===== src/rtl/ej32_fetch_if.sv =====
// eJ32 fetch bus: memory read port plus the control bus toward the execution units.
// master is the fetch unit; slave is the memory/execution side.
`timescale 1ns/1ps
interface ej32_fetch_if #(
   parameter int unsigned ASZ = 17
);
   logic           mem_req_o;
   logic [ASZ-1:0] mem_addr_o;
   logic           mem_ack_i;
   logic [7:0]     mem_data_i;
   logic [7:0]     code_o;
   logic [2:0]     phase_o;
   logic [7:0]     data_o;
   logic           data_v_o;
   logic [ASZ-1:0] p_o;
   logic           exec_o;
   logic           stall_i;
   logic           pop_i;
   logic           adv_i;
   logic           done_i;
   logic [ASZ-1:0] br_p_i;
   logic           br_psel_i;

   modport master (
      output mem_req_o, mem_addr_o, code_o, phase_o, data_o, data_v_o, p_o, exec_o,
      input  mem_ack_i, mem_data_i, stall_i, pop_i, adv_i, done_i, br_p_i, br_psel_i
   );

   modport slave (
      input  mem_req_o, mem_addr_o, code_o, phase_o, data_o, data_v_o, p_o, exec_o,
      output mem_ack_i, mem_data_i, stall_i, pop_i, adv_i, done_i, br_p_i, br_psel_i
   );
endinterface


===== src/rtl/ej32_fetch.sv =====
// eJ32 instruction fetch: byte prefetch FIFO, opcode latch and phase sequencer,
// with branch redirect that flushes prefetched and in-flight bytes.
`timescale 1ns/1ps
module ej32_fetch #(
   parameter int unsigned ASZ    = 17,
   parameter int unsigned FDEPTH = 4
) (
   input  logic         clk,
   input  logic         rst,
   ej32_fetch_if.master bus
);
   localparam int unsigned AW = $clog2(FDEPTH);
   localparam int unsigned PW = AW + 1;
   localparam logic [PW-1:0] FullCnt = PW'(FDEPTH);

   typedef enum logic [0:0] {StFetchOp, StExec} state_e;

   state_e         state_q, state_d;
   logic [7:0]     code_q, code_d;
   logic [2:0]     phase_q, phase_d;
   logic [ASZ-1:0] p_q, p_d;
   logic [ASZ-1:0] addr_q, addr_d;
   logic           req_q, req_d;
   logic           flush_q, flush_d;
   logic [PW-1:0]  wr_ptr_q, wr_ptr_d;
   logic [PW-1:0]  rd_ptr_q, rd_ptr_d;
   logic [7:0]     fifo_q [FDEPTH];

   logic [PW-1:0]  count, count_d;
   logic [7:0]     head;
   logic           empty, redirect, push, op_pop, opnd_pop, data_v;

   assign count    = wr_ptr_q - rd_ptr_q;
   assign empty    = (count == '0);
   assign head     = fifo_q[rd_ptr_q[AW-1:0]];
   assign redirect = bus.br_psel_i && !bus.stall_i;
   // Bytes landing during a flush or a redirect belong to the abandoned stream.
   assign push     = bus.mem_ack_i && !flush_q && !redirect;
   assign data_v   = (state_q == StExec) && !empty;
   assign op_pop   = (state_q == StFetchOp) && !empty && !bus.stall_i && !redirect;
   assign opnd_pop = (state_q == StExec) && bus.pop_i && data_v && !bus.stall_i && !redirect;

   always_comb begin
      state_d  = state_q;
      code_d   = code_q;
      phase_d  = phase_q;
      p_d      = p_q;
      addr_d   = addr_q;
      req_d    = req_q;
      flush_d  = flush_q;
      wr_ptr_d = wr_ptr_q;
      rd_ptr_d = rd_ptr_q;
      count_d  = count;

      if (push) begin
         wr_ptr_d = wr_ptr_q + PW'(1);
         addr_d   = addr_q + ASZ'(1);
      end
      if (op_pop || opnd_pop) begin
         rd_ptr_d = rd_ptr_q + PW'(1);
         p_d      = p_q + ASZ'(1);
      end
      if (op_pop) begin
         code_d  = head;
         phase_d = 3'd0;
         state_d = StExec;
      end
      if ((state_q == StExec) && !bus.stall_i && !redirect) begin
         if (bus.done_i) begin
            state_d = StFetchOp;
         end else if (bus.adv_i && (phase_q != 3'd7)) begin
            phase_d = phase_q + 3'd1;
         end
      end
      if (redirect) begin
         p_d      = bus.br_p_i;
         addr_d   = bus.br_p_i;
         wr_ptr_d = '0;
         rd_ptr_d = '0;
         state_d  = StFetchOp;
      end

      count_d = wr_ptr_d - rd_ptr_d;
      if (flush_q) begin
         req_d = 1'b0;
         if (bus.mem_ack_i) flush_d = 1'b0;
      end else if (req_q) begin
         if (bus.mem_ack_i) begin
            req_d = 1'b0;
         end else if (redirect) begin
            // Read already issued to the old stream: wait out its ack and drop it.
            req_d   = 1'b0;
            flush_d = 1'b1;
         end
      end else begin
         req_d = (count_d < FullCnt);
      end
   end

   always_ff @(posedge clk or negedge rst) begin
      if (!rst) begin
         state_q  <= StFetchOp;
         code_q   <= 8'h00;
         phase_q  <= 3'd0;
         p_q      <= '0;
         addr_q   <= '0;
         req_q    <= 1'b0;
         flush_q  <= 1'b0;
         wr_ptr_q <= '0;
         rd_ptr_q <= '0;
      end else begin
         state_q  <= state_d;
         code_q   <= code_d;
         phase_q  <= phase_d;
         p_q      <= p_d;
         addr_q   <= addr_d;
         req_q    <= req_d;
         flush_q  <= flush_d;
         wr_ptr_q <= wr_ptr_d;
         rd_ptr_q <= rd_ptr_d;
      end
   end

   // Storage needs no reset; validity is tracked by the pointers.
   always_ff @(posedge clk) begin
      if (push) fifo_q[wr_ptr_q[AW-1:0]] <= bus.mem_data_i;
   end

   assign bus.mem_req_o  = req_q;
   assign bus.mem_addr_o = addr_q;
   assign bus.code_o     = code_q;
   assign bus.phase_o    = phase_q;
   assign bus.p_o        = p_q;
   assign bus.exec_o     = (state_q == StExec);
   assign bus.data_o     = head;
   assign bus.data_v_o   = data_v;
endmodule

===== src/flat_wrapper.sv =====
// flat-port wrapper written by rule: the top's interface ports become plain ports
module ej32_fetch_flat 
#(
   parameter int unsigned ASZ    = 17,
   parameter int unsigned FDEPTH = 4
)
  (clk, rst, bus_mem_req_o, bus_mem_addr_o, bus_code_o, bus_phase_o, bus_data_o, bus_data_v_o, bus_p_o, bus_exec_o, bus_mem_ack_i, bus_mem_data_i, bus_stall_i, bus_pop_i, bus_adv_i, bus_done_i, bus_br_p_i, bus_br_psel_i);
  ej32_fetch_if #(.ASZ(ASZ)) bus_i ();
  input  logic clk;
  input  logic rst;
  output wire logic [$bits(bus_i.mem_req_o)-1:0] bus_mem_req_o;
  output wire logic [$bits(bus_i.mem_addr_o)-1:0] bus_mem_addr_o;
  output wire logic [$bits(bus_i.code_o)-1:0] bus_code_o;
  output wire logic [$bits(bus_i.phase_o)-1:0] bus_phase_o;
  output wire logic [$bits(bus_i.data_o)-1:0] bus_data_o;
  output wire logic [$bits(bus_i.data_v_o)-1:0] bus_data_v_o;
  output wire logic [$bits(bus_i.p_o)-1:0] bus_p_o;
  output wire logic [$bits(bus_i.exec_o)-1:0] bus_exec_o;
  input wire logic [$bits(bus_i.mem_ack_i)-1:0] bus_mem_ack_i;
  input wire logic [$bits(bus_i.mem_data_i)-1:0] bus_mem_data_i;
  input wire logic [$bits(bus_i.stall_i)-1:0] bus_stall_i;
  input wire logic [$bits(bus_i.pop_i)-1:0] bus_pop_i;
  input wire logic [$bits(bus_i.adv_i)-1:0] bus_adv_i;
  input wire logic [$bits(bus_i.done_i)-1:0] bus_done_i;
  input wire logic [$bits(bus_i.br_p_i)-1:0] bus_br_p_i;
  input wire logic [$bits(bus_i.br_psel_i)-1:0] bus_br_psel_i;
  assign bus_mem_req_o = bus_i.mem_req_o;
  assign bus_mem_addr_o = bus_i.mem_addr_o;
  assign bus_code_o = bus_i.code_o;
  assign bus_phase_o = bus_i.phase_o;
  assign bus_data_o = bus_i.data_o;
  assign bus_data_v_o = bus_i.data_v_o;
  assign bus_p_o = bus_i.p_o;
  assign bus_exec_o = bus_i.exec_o;
  assign bus_i.mem_ack_i = bus_mem_ack_i;
  assign bus_i.mem_data_i = bus_mem_data_i;
  assign bus_i.stall_i = bus_stall_i;
  assign bus_i.pop_i = bus_pop_i;
  assign bus_i.adv_i = bus_adv_i;
  assign bus_i.done_i = bus_done_i;
  assign bus_i.br_p_i = bus_br_p_i;
  assign bus_i.br_psel_i = bus_br_psel_i;
  ej32_fetch #(.ASZ(ASZ), .FDEPTH(FDEPTH)) u_core (.clk(clk), .rst(rst), .bus(bus_i));
endmodule

===== config.mk =====
export PLATFORM = asap7
export DESIGN_NAME = ej32_fetch_flat
export DESIGN_NICKNAME = d
export VERILOG_FILES = /design/src/rtl/ej32_fetch_if.sv /design/src/rtl/ej32_fetch.sv /design/src/flat_wrapper.sv
export SDC_FILE = /design/constraint.sdc
export NUM_CORES = 1
export LEC_CHECK = 0
export BUFFER_PORTS_ARGS = -buffer_cell BUFx2_ASAP7_75t_R
export CAP_MARGIN = 5
export CORE_MARGIN = 1
export CORE_UTILIZATION = 50
export CORNER = BC
export DETAILED_ROUTE_END_ITERATION = 12
export GPL_TIMING_DRIVEN = 0
export HOLD_SLACK_MARGIN = 10.0
export MAX_ROUTING_LAYER = M5
export PLACE_DENSITY = 0.73
export SLEW_MARGIN = 20
export SYNTH_ARGS = -nofsm -noshare
export SYNTH_HDL_FRONTEND = slang
export SYNTH_SLANG_ARGS = --single-unit

===== constraint.sdc =====
# times in ps, capacitances in fF
create_clock -name clk -period 330 [get_ports clk]
set_clock_uncertainty 20 [all_clocks]
set_input_delay 66 -clock clk [delete_from_list [all_inputs] [get_ports clk]]
set_output_delay 66 -clock clk [all_outputs]
set_load 2 [all_outputs]

; After elaboration in Yosys (flattened, before gate mapping)
; Memories as Yosys holds them, arrays and structs flattened.
; Index checks and enable logic that the tools add are counted.
[totals]
reg_bits = 54
ramBits = 32
input_bits = 33
out_inout_bits = 56
wordCells = 69
memories = 1
[classes]
addsub = 7
order_cmp = 1
n_eq_ne = 1
n_mux = 27
bitwise_logic = 1
n_reduce_logical = 22
[memory_table]
columns = memory, depth, word_bits, read_ports, rd_clocked_by_memory_dff, write_ports, line_no
row1 = u_core.fifo_q, 4, 8, 1, 0, 1, ej32_fetch.sv:27  ; logic [7:0] fifo_q [FDEPTH];
[op_table]
columns = cell, n
row1 = $mux 17, 4
row2 = $add 17x1->17 const B, 2
row3 = $mux 3, 8
row4 = $mux 1, 15
row5 = $logic_and 1x1->1, 14
row6 = $add 3x1->3 const B, 3
row7 = $sub 3x3->3, 2
row8 = $logic_not 1->1, 4
row9 = $reduce_bool 2->1, 2
row10 = $logic_not 3->1, 1
row11 = $lt 3x3->1 const B, 1
row12 = $ne 3x3->1 const B, 1
row13 = $logic_or 1x1->1, 1
row14 = $not 1->1, 1

; Logic depth before layout (Yosys ltp)
; Gate-level depths: netlist (run 1).
[depth]
word_depth = 14
mapped_depth = 8
depth_no_buf = 7

; Worst setup path before layout (run 1)
; Ideal clock, no wire load.
[synth_timing]
kind = in2reg
startpoint = input bus_mem_ack_i
endpoint = register u_core.req_q (netlist: u_core.bus.mem_req_o)
setup_time_ps = 5.3
arrival_ps = 250.2
path_slack_ps = 54.5
cell_stages = 8
path_buffers = 2
path_cell_list = BUFx2 -> NAND2x1 -> AO211x2 -> BUFx3 -> XNOR2x2 -> OR5x1 -> OR4x1 -> AND5x1
[synth_via]
elab_chain_len = 8
[synth_rtl]
columns = element, line_no
row1 = from (decl), flat_wrapper.sv:19  ; input wire logic [$bits(bus_i.mem_ack_i)-1:0] bus_mem_ack_i;
row2 = $logic_and 1x1->1 (2 in a row), ej32_fetch.sv:38  ; assign push = bus.mem_ack_i && !flush_q && !redirect;
row3 = $mux 3, ej32_fetch.sv:55  ; if (push) begin
row4 = $mux 3, ej32_fetch.sv:75  ; if (redirect) begin
row5 = $sub 3x3->3, ej32_fetch.sv:83  ; count_d = wr_ptr_d - rd_ptr_d;
row6 = $lt 3x3->1, ej32_fetch.sv:96  ; req_d = (count_d < FullCnt);
row7 = $mux 1 *, ej32_fetch.sv:87  ; end else if (req_q) begin
row8 = $mux 1 *, ej32_fetch.sv:84  ; if (flush_q) begin
row9 = net u_core.req_d, ej32_fetch.sv:23  ; logic req_q, req_d;
row10 = to (signal assigned), ej32_fetch.sv:117  ; req_q <= req_d;
row11 = to (decl), ej32_fetch.sv:23
; The timed path passes the listed nets; every way through them passes the cells marked *.
; A chain may end at the register's enable or synchronous reset.

; Worst setup path after layout (run 1)
[layout_timing]
startpoint = register u_core.rd_ptr_q[1]
endpoint = output bus_data_o[0]
[layout_via]
elab_chain_len = 1
[layout_rtl]
columns = element, line_no
row1 = from (decl), ej32_fetch.sv:26  ; logic [PW-1:0] rd_ptr_q, rd_ptr_d;
row2 = from (signal assigned), ej32_fetch.sv:120  ; rd_ptr_q <= rd_ptr_d;
row3 = $mem_v2 4x8, --
row4 = to (decl), flat_wrapper.sv:15  ; output wire logic [$bits(bus_i.data_o)-1:0] bus_data_o;
; Every way passes these cells.

==> impl_metrics.json, run 1 <==
{
  "status": "finished, final reports clean",
  "cp_max_fo": 10,
  "cp-end-kind": "output port",
  "postCtsSetupRepairBufs": 0,
  "required_ps": 244,
  "cts_tree": "built",
  "clock_sinks": 86,
  "cts.reportedPaths.clkPinSlew_ps": 22,
  "grt_max_degree": 55,
  "dr.pass1.iters": 3,
  "wirelength_um": 1540,
  "diodes": 0,
  "max_freq_ghz": 3.15,
  "setup_tns_ps": 0,
  "cts_max_level": 3,
  "ir_drop_v": 0.00878,
  "grt-ovfl-total": 0,
  "antenna_left": 0,
  "routed_via_density": 6.91,
  "grt_pass1_wl_um": 2420,
  "die_w_um": 13.9,
  "dr.first_iter.drc_count": 171,
  "synth.distinct_cells": 35,
  "startpoint_type": "flip-flop",
  "tightest_slew_ps": 200,
  "cp_slowest_cell": "DFFASRHQNx1",
  "fp.dieArea_sq_um": 193,
  "maxSlewHeadroom_pct": 37.4,
  "syn_avg_cell_area_sq_um": 0.133,
  "area_delta_synth_final_pct": 18.8,
  "route.detailed.drc": 0,
  "syn_area_sq_um": 70.6,
  "final_cells": 775,
  "final.min_clock_period_ps": 317,
  "synth_cells": 529,
  "layout.nets": 717,
  "dp_cells": 755,
  "io-pin-count": 89,
  "wl_per_cell_um": 1.98,
  "start_util_pct": 51.4,
  "rows": 43,
  "synth.ff_latch_count": 86,
  "cts-root-buf": "BUFx4",
  "ys_warn_count": 1,
  "cts_buffers": 9,
  "numPortBuffers": 87,
  "final-setup-viol-count": 0,
  "layout-drive-gt1-share_pct": 35.7,
  "grtUsageTotal_pct": 12.7,
  "num_vias": 5359,
  "crit_chain": "BUFx2 > BUFx3 > NAND2x1 > OA211x2 > AO21x1 > BUFx2",
  "routabilityCongestion": 0.630,
  "clk_path_buf_depth": 2,
  "design.core.area_sq_um": 137,
  "fin_crit_sh_pct": 96.2,
  "drv_slew": 0,
  "power_density_nw_per_um2": 22500,
  "hold-worst-slack_ps": 11.6,
  "grt_pass1_vias": 4903,
  "cpMostUsedCell": "BUFx2",
  "hold_class": "in2reg",
  "synth-main-ff-cell": "DFFASRHQNx1",
  "die_h_um": 13.9,
  "crit_path_max_incr_delay_ps": 50,
  "crit_type": "reg2out",
  "ys_async_sr_fraction_pct": 62.8,
  "rsz0062_at_grt": "false",
  "p_leak_nw": 43.8,
  "seq_area_frac_synth_pct": 42.2,
  "maxCapViolations": 0,
  "dp_hpwl_um": 1170,
  "clock_latency_ps": 49,
  "finalHoldViolations": 0,
  "cp.arrival_ps": 231
}
==> per-layer routing <==
layer | share of wire [%] | wire (um) | track usage [%]
M7 | 0 | 0 | -
M4 | 9.9 | 152 | 2.32
M2 | 37 | 569 | 22.4
M3 | 49 | 745 | 19.5
M5 | 4.4 | 68 | 3.68
M6 | 0 | 0 | -
==> cell families (layout without fill, tap and decap cells) <==
kind of cell	count (synthesis)	after routing	share of synthesized area [%]
xor+xnor	26	26	5.97
compound gates	163	163	24.6
flops	86	86	42.2
other cells	1	54	0.0620
buf+inv	100	207	7.54
simple gates	153	153	19.6
==> worst max-delay path: cells and delay by family, from the launching register on <==
family / cells / cell delay (ps)
simple gates: 1 / 7
compound gates: 2 / 47
flops: 1 / 50
buf+inv: 3 / 73
==> cell usage in the layout, fill, tap and decap left out, drive strengths merged <==
cell type	n
OA22	2
AND5	1
AOI21	5
OA21	36
OR4	4
OR5	8
INV	72
OA31	3
AO21	72
XNOR2	21
OR2	21
AO22	2
AO31	3
NAND2	21
OAI21	20
AND2	5
AO32	6
OAI22	1
DFFHQN	32
NOR2	37
OA211	11
AND4	1
CKINVDC	1
DFFASRHQN	54
TIEHI	54
AO211	1
AO221	1
BUF	134
OR3	30
NAND3	2
AND3	23
XOR2	5
==> synthesized netlist by cell type, drive strengths merged, types with 20 or more instances <==
cell	n	area share (%)
NAND2	21	2.6
DFFHQN	32	13
OA21	36	5.2
AO21	72	8.9
OR3	30	3.7
AND3	23	2.9
DFFASRHQN	54	29
OR2	21	2.6
NOR2	37	4.6
INV	68	4.2
OAI21	20	3.3
BUF	32	3.3
XNOR2	21	4.8
==> stage by stage <==
step	total power [W]	worst slack (ps)	area [sq um]	utilization [%]
detailed placement	0.00167	37.1	81.8	59.5
floorplan	0.00145	54.5	72.9	-
CTS	0.00189	6.87	83.6	60.9
finish	0.00189	12.6	83.8	61.1
global route	0.00195	4.48	83.8	61.1
global placement	0.00165	38.4	81.8	59.5
==> power by group <==
group	internal [W]	leakage (nW)	switching, W
registers	0.000610	11.2	0.000126
clock network	0.0000891	1.19	0.000146
logic	0.000476	31.4	0.000444
total	0.00117	43.8	0.000716
==> state kept, by name, indices dropped and copies added, names as in the netlist, 3 cells and up <==
| register | flops |
|---|---|
| u_core.bus.code_o | 8 |
| u_core.bus.mem_addr_o | 17 |
| u_core.bus.p_o | 17 |
| u_core.bus.phase_o | 3 |
| u_core.fifo_q | 32 |
| u_core.rd_ptr_q | 3 |
| u_core.wr_ptr_q | 3 |
==> final timing paths <==
path                               startpoint              endpoint  slack, ps  depth (start not counted)
min in group asynchronous                 rst    u_core.bus.p_o[16]         21                          1
hold / removal              bus_mem_data_i[4]   u_core.fifo_q[2][4]         12                          2
max in group asynchronous                 rst  u_core.bus.code_o[0]        219                          1
setup reg to reg            u_core.bus.p_o[0]    u_core.bus.p_o[16]         50                          7
hold reg to reg            u_core.bus.p_o[15]    u_core.bus.p_o[15]         22                          1
setup / recovery           u_core.rd_ptr_q[1]         bus_data_o[0]         13                          6
==> cell type report <==
| type | count | area, sq um |
|---|---|---|
| Buffer | 32 | 2.36 |
| Fill cell | 737 | 53.5 |
| Clock inverter | 5 | 0.685 |
| Tap cell | 86 | 2.51 |
| Sequential cell | 86 | 29.8 |
| Inverter | 68 | 2.97 |
| Timing Repair Buffer | 91 | 6.63 |
| Clock buffer | 11 | 1.11 |
| Multi-Input combinational cell | 342 | 35.4 |
| Tie cell | 54 | 2.36 |
==> repair_timing <==
action / in CTS / in global routing
hold buffers: 1 / 3
hold endpoints to repair: 1 / 6
resized for setup: 0 / 1
endpoints found under the setup margin: 0 / 3
No activity file was read; power rests on OpenSTA's default activity.
==> run 2: changes to the inputs <==
==> constraint.sdc (replaced) <==
# times in ps, capacitances in fF
create_clock -name clk -period 330 [get_ports clk]
set_clock_uncertainty 20 [all_clocks]
set_input_delay 16.5 -clock clk [delete_from_list [all_inputs] [get_ports clk]]
set_output_delay 16.5 -clock clk [all_outputs]
set_load 2 [all_outputs]
==> run 2 against run 1 <==
Register-to-register slack got worse by 10 ps. Non-clock buffer count increased by 145. First-iteration DRC count down 28%. Worst hold slack worse by 8.2 ps. Via count increased by 13%. Global-route usage up 1.5 points.
==> impl_metrics.json, run 2 (same netlist as run 1, synthesis figures left out) <==
{
  "cp-end-kind": "flip-flop",
  "die_w_um": 13.9,
  "tightest_slew_ps": 206,
  "r2r_slack_ps": 40,
  "crit_chain": "OR3x1 > OR5x1 > OR5x1 > OR5x1 > XNOR2x1 > AO21x2 > BUFx2",
  "area_delta_synth_final_pct": 33.8,
  "layout.nets": 862,
  "start_util_pct": 51.4,
  "final-setup-viol-count": 0,
  "power.total_w": 0.00197,
  "postCtsSetupRepairBufs": 0,
  "fin_util_pct": 68.8,
  "max_freq_ghz": 3.45,
  "dr.first_iter.drc_count": 123,
  "crit_path_max_incr_delay_ps": 54,
  "grtUsageTotal_pct": 14.3,
  "required_ps": 347,
  "dp_hpwl_um": 1170,
  "cp.arrival_ps": 308,
  "maxCapViolations": 0,
  "layout_commonest_cell": "BUFx2",
  "die_h_um": 13.9,
  "fin_crit_sh_pct": 87.9,
  "status": "finished, final reports clean",
  "r2r_end": "u_core.bus.mem_addr_o[16]",
  "cts.reportedPaths.clkPinSlew_ps": 21,
  "drv_slew": 0,
  "routed_via_density": 6.57,
  "cp_num_cells": 7,
  "nFillCells": 683,
  "path_buf_inv": 1,
  "rr_startpoint": "u_core.bus.mem_addr_o[0]",
  "rows": 43,
  "grt_pass1_vias": 5640,
  "clock_sinks": 86,
  "maxSlewHeadroom_pct": 35.5,
  "r2r_cells": 7,
  "grt-ovfl-total": 0,
  "clk_path_buf_depth": 2,
  "diodes": 0,
  "wl_per_cell_um": 1.88,
  "routabilityCongestion": 0.630,
  "fp.dieArea_sq_um": 193,
  "clock_latency_ps": 50,
  "grt_pass1_wl_um": 2730,
  "io-pin-count": 89,
  "final.min_clock_period_ps": 290,
  "cts-root-buf": "BUFx4",
  "cpMostUsedCell": "OR5x1",
  "num_vias": 6042,
  "largest_reg_flops": 32,
  "cts_max_level": 3,
  "power_density_nw_per_um2": 20800,
  "rsz0062_at_grt": "false",
  "cts_tree": "built",
  "cp_slowest_cell": "DFFASRHQNx1",
  "grt_max_degree": 55,
  "setup_tns_ps": 0,
  "cts_buffers": 9,
  "dr.pass1.iters": 4,
  "route.detailed.drc": 0,
  "holdBufCountCts": 147,
  "layout_common_cells": "BUFx2, AO21x1, INVx1, DFFASRHQNx1, TIEHIx1",
  "crit_type": "reg2reg",
  "startpoint_type": "flip-flop",
  "hold_class": "in2async",
  "design.core.area_sq_um": 137,
  "finalHoldViolations": 0,
  "critPathTopFamily": "simple AND/OR/NAND/NOR gates",
  "numPortBuffers": 87,
  "layout-drive-gt1-share_pct": 46.9,
  "p_leak_nw": 50.4,
  "ctsResizeCount": 0,
  "cp_max_fo": 5,
  "antenna_left": 0,
  "ir_drop_v": 0.00912,
  "wirelength_um": 1730
}
[run 2: worst max path at each step]
| stage | to | start | slack (ps) |
|---|---|---|---|
| after global routing | u_core.bus.mem_addr_o[16] | u_core.bus.mem_addr_o[0] | 36 |
| after global placement | u_core.bus.p_o[16] | u_core.bus.p_o[0] | 59 |
| after detailed placement | u_core.bus.p_o[16] | u_core.bus.p_o[0] | 56 |
| after floorplan | u_core.bus.mem_addr_o[16] | u_core.bus.mem_addr_o[1] | 70 |
| after CTS | u_core.bus.mem_addr_o[16] | u_core.bus.mem_addr_o[0] | 42 |
| final | u_core.bus.mem_addr_o[16] | u_core.bus.mem_addr_o[0] | 40 |
[run 2: per-layer routing]
layer / wire length (um) / GRT usage, % / vias up
M7: 0 / - / -
M6: 0 / - / 0
M5: 64 / 3.64 / 0
M4: 183 / 2.40 / 82
M3: 878 / 23.3 / 423
M2: 599 / 24.0 / 3215
M1: - / - / 2322
[run 2: final cells by class]
class | count | area [sq um] | area share [%]
timing repair buffer | 236 | 17.2 | 18.2
sequential | 86 | 29.8 | 31.6
clock inverter | 5 | 0.685 | 0.726
inverter | 68 | 2.97 | 3.15
clock buffer | 11 | 1.11 | 1.17
tie | 54 | 2.36 | 2.50
buffer | 32 | 2.35 | 2.49
multi-input combinational | 342 | 35.4 | 37.5
tap | 86 | 2.51 | 2.66
[run 2: worst reg2reg max path, delay by kind of cell (launching register included)]
| kind | cells | stage delay, ps |
|---|---|---|
| AND/OR/NAND/NOR | 4 | 166 |
| XOR/XNOR | 1 | 11 |
| buffers and inverters | 1 | 12 |
| flip-flops | 1 | 54 |
| AO/OA/AOI/OAI | 1 | 16 |
[run 2: through the flow]
stage	worst slack [ps]	hold slack (ps)	area, sq um	std cells
final	40.0	3.43	94.4	920
after detailed placement	56.4	13.1	81.8	755
after floorplan	70.5	-20.4	72.9	582
after global placement	59.1	12.5	81.8	755
after CTS	42.2	10.3	94.3	918
after global routing	35.5	11.6	94.4	920
[run 2: power breakdown]
group,switching (W),internal (W),leakage (nW)
logic,0.000465,0.000528,38.1
registers,0.000128,0.000610,11.2
clock network,0.000147,0.0000891,1.19
==> run 3: changes to the inputs <==
--- a/config.mk
+++ b/config.mk
@@ -6,7 +6,7 @@
 export NUM_CORES = 1
 export LEC_CHECK = 0
 export BUFFER_PORTS_ARGS = -buffer_cell BUFx2_ASAP7_75t_R
-export CAP_MARGIN = 5
+export CORE_ASPECT_RATIO = 0.7
 export CORE_MARGIN = 1
 export CORE_UTILIZATION = 50
 export CORNER = BC
==> constraint.sdc (replaced) <==
# times in ps, capacitances in fF
create_clock -name clk -period 330 [get_ports clk]
set_clock_uncertainty 20 [all_clocks]
set_input_delay 66 -clock clk [delete_from_list [all_inputs] [get_ports clk]]
set_output_delay 66 -clock clk [all_outputs]
set_load 2 [all_outputs]
==> run 3 against run 2 <==
Critical endpoint is now bus_data_o[6]. Die area rose by 0.39%. Maximum frequency down 8.1%. First-iteration DRC count shrank 3.3%. Design area shrank 12%. Largest power group unchanged. Sequential power is essentially flat.
==> impl_metrics.json, run 3 (same netlist as run 1, synthesis figures left out) <==
{
  "status": "finished, final reports clean",
  "grt-ovfl-total": 0,
  "design.core.area_sq_um": 138,
  "rsz0062_at_grt": "false",
  "cp.arrival_ps": 229,
  "ir_drop_v": 0.00687,
  "cp_max_fo": 10,
  "cp-end-kind": "output port",
  "layout_common_cells": "BUFx2, AO21x1, INVx1, DFFASRHQNx1, TIEHIx1",
  "grtUsageTotal_pct": 12.9,
  "final.min_clock_period_ps": 315,
  "rr_startpoint": "u_core.bus.mem_addr_o[1]",
  "r2r_cells": 6,
  "die_w_um": 16.2,
  "critPathTopFamily": "buffers and inverters",
  "startpoint_type": "flip-flop",
  "power.total_w": 0.00190,
  "p_leak_nw": 43.8,
  "path_buf_inv": 3,
  "cts_buffers": 9,
  "finalHoldViolations": 0,
  "fin_ws_ps": 14.5,
  "cpMostUsedCell": "BUFx2",
  "nFillCells": 752,
  "p_sw_w": 0.000701,
  "clock_latency_ps": 49,
  "crit_chain": "BUFx2 > BUFx3 > NAND2x1 > OA211x2 > AO21x1 > BUFx2",
  "max_freq_ghz": 3.17,
  "layout-drive-gt1-share_pct": 35.5,
  "switching_share_pct": 36.9,
  "die_h_um": 11.9,
  "tightest_slew_ps": 234,
  "cts.reportedPaths.clkPinSlew_ps": 21,
  "final-setup-viol-count": 0,
  "setup_tns_ps": 0,
  "numPortBuffers": 87,
  "power_density_nw_per_um2": 22800,
  "fin_crit_sh_pct": 95.6,
  "holdPathStages": 2,
  "start_util_pct": 51.3,
  "grt_pass1_wl_um": 2450,
  "clk_path_buf_depth": 2,
  "area_delta_synth_final_pct": 17.9,
  "final_area_sq_um": 83.2,
  "cp_slowest_cell": "DFFASRHQNx1",
  "largest_reg_flops": 32,
  "wirelength_um": 1560,
  "grt_pass1_vias": 4947,
  "maxCapViolations": 0,
  "io-pin-count": 89,
  "cts-root-buf": "BUFx4",
  "fp.dieArea_sq_um": 193,
  "route.detailed.drc": 0,
  "postCtsSetupRepairBufs": 0,
  "seqPwrFrac_pct": 38.8,
  "wl_per_cell_um": 2.05,
  "dr.first_iter.drc_count": 119,
  "cts_tree": "built",
  "rows": 36,
  "placed_cell_area_sq_um": 81.3,
  "layout_commonest_cell": "BUFx2",
  "drv_slew": 0,
  "diodes": 0,
  "power_frac_comb_pct": 48.2,
  "hold_end": "u_core.fifo_q[1][5]",
  "place_ws_ps": 39.6,
  "crit_type": "reg2out",
  "required_ps": 244,
  "crit_path_max_incr_delay_ps": 51,
  "cellInternalPower_w": 0.00120,
  "r2r_slack_ps": 47,
  "routabilityCongestion": 0.671,
  "grt_max_degree": 55,
  "dr.pass1.iters": 4,
  "maxSlewHeadroom_pct": 26.9,
  "r2r_end": "u_core.bus.mem_addr_o[16]",
  "min-delay-start": "bus_mem_data_i[5]",
  "hold_class": "in2reg",
  "clock_sinks": 86,
  "pwr-share-clk_pct": 13.0,
  "cts_max_level": 3,
  "routed_via_density": 7.12,
  "num_vias": 5406,
  "dp_hpwl_um": 1160,
  "antenna_left": 0,
  "layout.nets": 715
}
==> run 3: changes by cell type in the layout (fill, tap and decap cells not counted) <==
cell / previous run / this run
BUFx2: 268 / 120
INVx4: 3 / 0
BUFx12: 0 / 1
BUFx3: 1 / 2
BUFx4f: 0 / 1
CKINVDCx6p67: 1 / 0
INVx3: 1 / 2
INVx5: 0 / 1
==> run 3: what timing repair did <==
action | in CTS | in global routing
endpoints found under the hold margin | 1 | 1
hold buffers | 1 | 1
setup endpoints to repair | 0 | 1
gates resized for setup | 0 | 1
==> run 3: stage by stage <==
stage          instances  hold WS (ps)  util, %
2_1_floorplan        582          19.5        -
3_3_place_gp         741          20.7     59.1
3_5_place_dp         741          20.9     59.1
4_1_cts              758          10.4     60.4
5_1_grt              759          12.3     60.5
6_report             759          13.0     60.5
==> run 3: how the worst max path moves through the flow <==
| stage | from | end | slack, ps | cells after the start |
|---|---|---|---|---|
| finish | u_core.rd_ptr_q[1] | bus_data_o[6] | 15 | 6 |
| global route | u_core.rd_ptr_q[1] | bus_data_o[6] | 7 | 6 |
| CTS | u_core.rd_ptr_q[1] | bus_data_o[6] | 6 | 6 |
| detailed placement | bus_mem_ack_i | u_core.bus.mem_req_o | 40 | 8 |
| global placement | bus_mem_ack_i | u_core.bus.mem_req_o | 41 | 8 |
| floorplan | bus_mem_ack_i | u_core.bus.mem_req_o | 54 | 8 |
==> run 3: power groups by stage <==
stage,clock network [W],registers [W],logic [W]
2_1_floorplan,0,0.000735,0.000715
3_3_place_gp,0,0.000745,0.000906
3_5_place_dp,0,0.000748,0.000913
4_1_cts,0.000250,0.000736,0.000917
5_1_grt,0.000260,0.000746,0.000959
6_report,0.000248,0.000736,0.000914
==> run 3: cell type report <==
class                   instances  area, sq um  share of cell area, %
plain buffers                  32         2.36                   2.84
tie cells                      54         2.36                   2.84
clock buffers                  13         1.46                   1.75
flip-flops and latches         86         29.8                   35.8
multi-input cells             342         35.4                   42.6
inverters                      68         2.97                   3.57
repair buffers                 89         6.49                   7.80
well taps                      72         2.10                   2.52
clock inverters                 3        0.248                  0.298
==> run 3: routing by layer <==
metal | global-route usage (%) | routed length [um] | up-vias
M1 | - | - | 2027
M2 | 24.8 | 623 | 2921
M3 | 17.9 | 687 | 389
M4 | 2.85 | 181 | 69
M5 | 3.10 | 63 | 0
M6 | - | 0 | 0
M7 | - | 0 | -
==> run 3: worst register-to-register path: cells and delay by family, from the launching register on <==
kind	cells	stage delay [ps]
AOI/OAI and AO/OA	1	17
and+or+nand+nor	4	168
DFF	1	54
xor gates and xnor gates	1	11
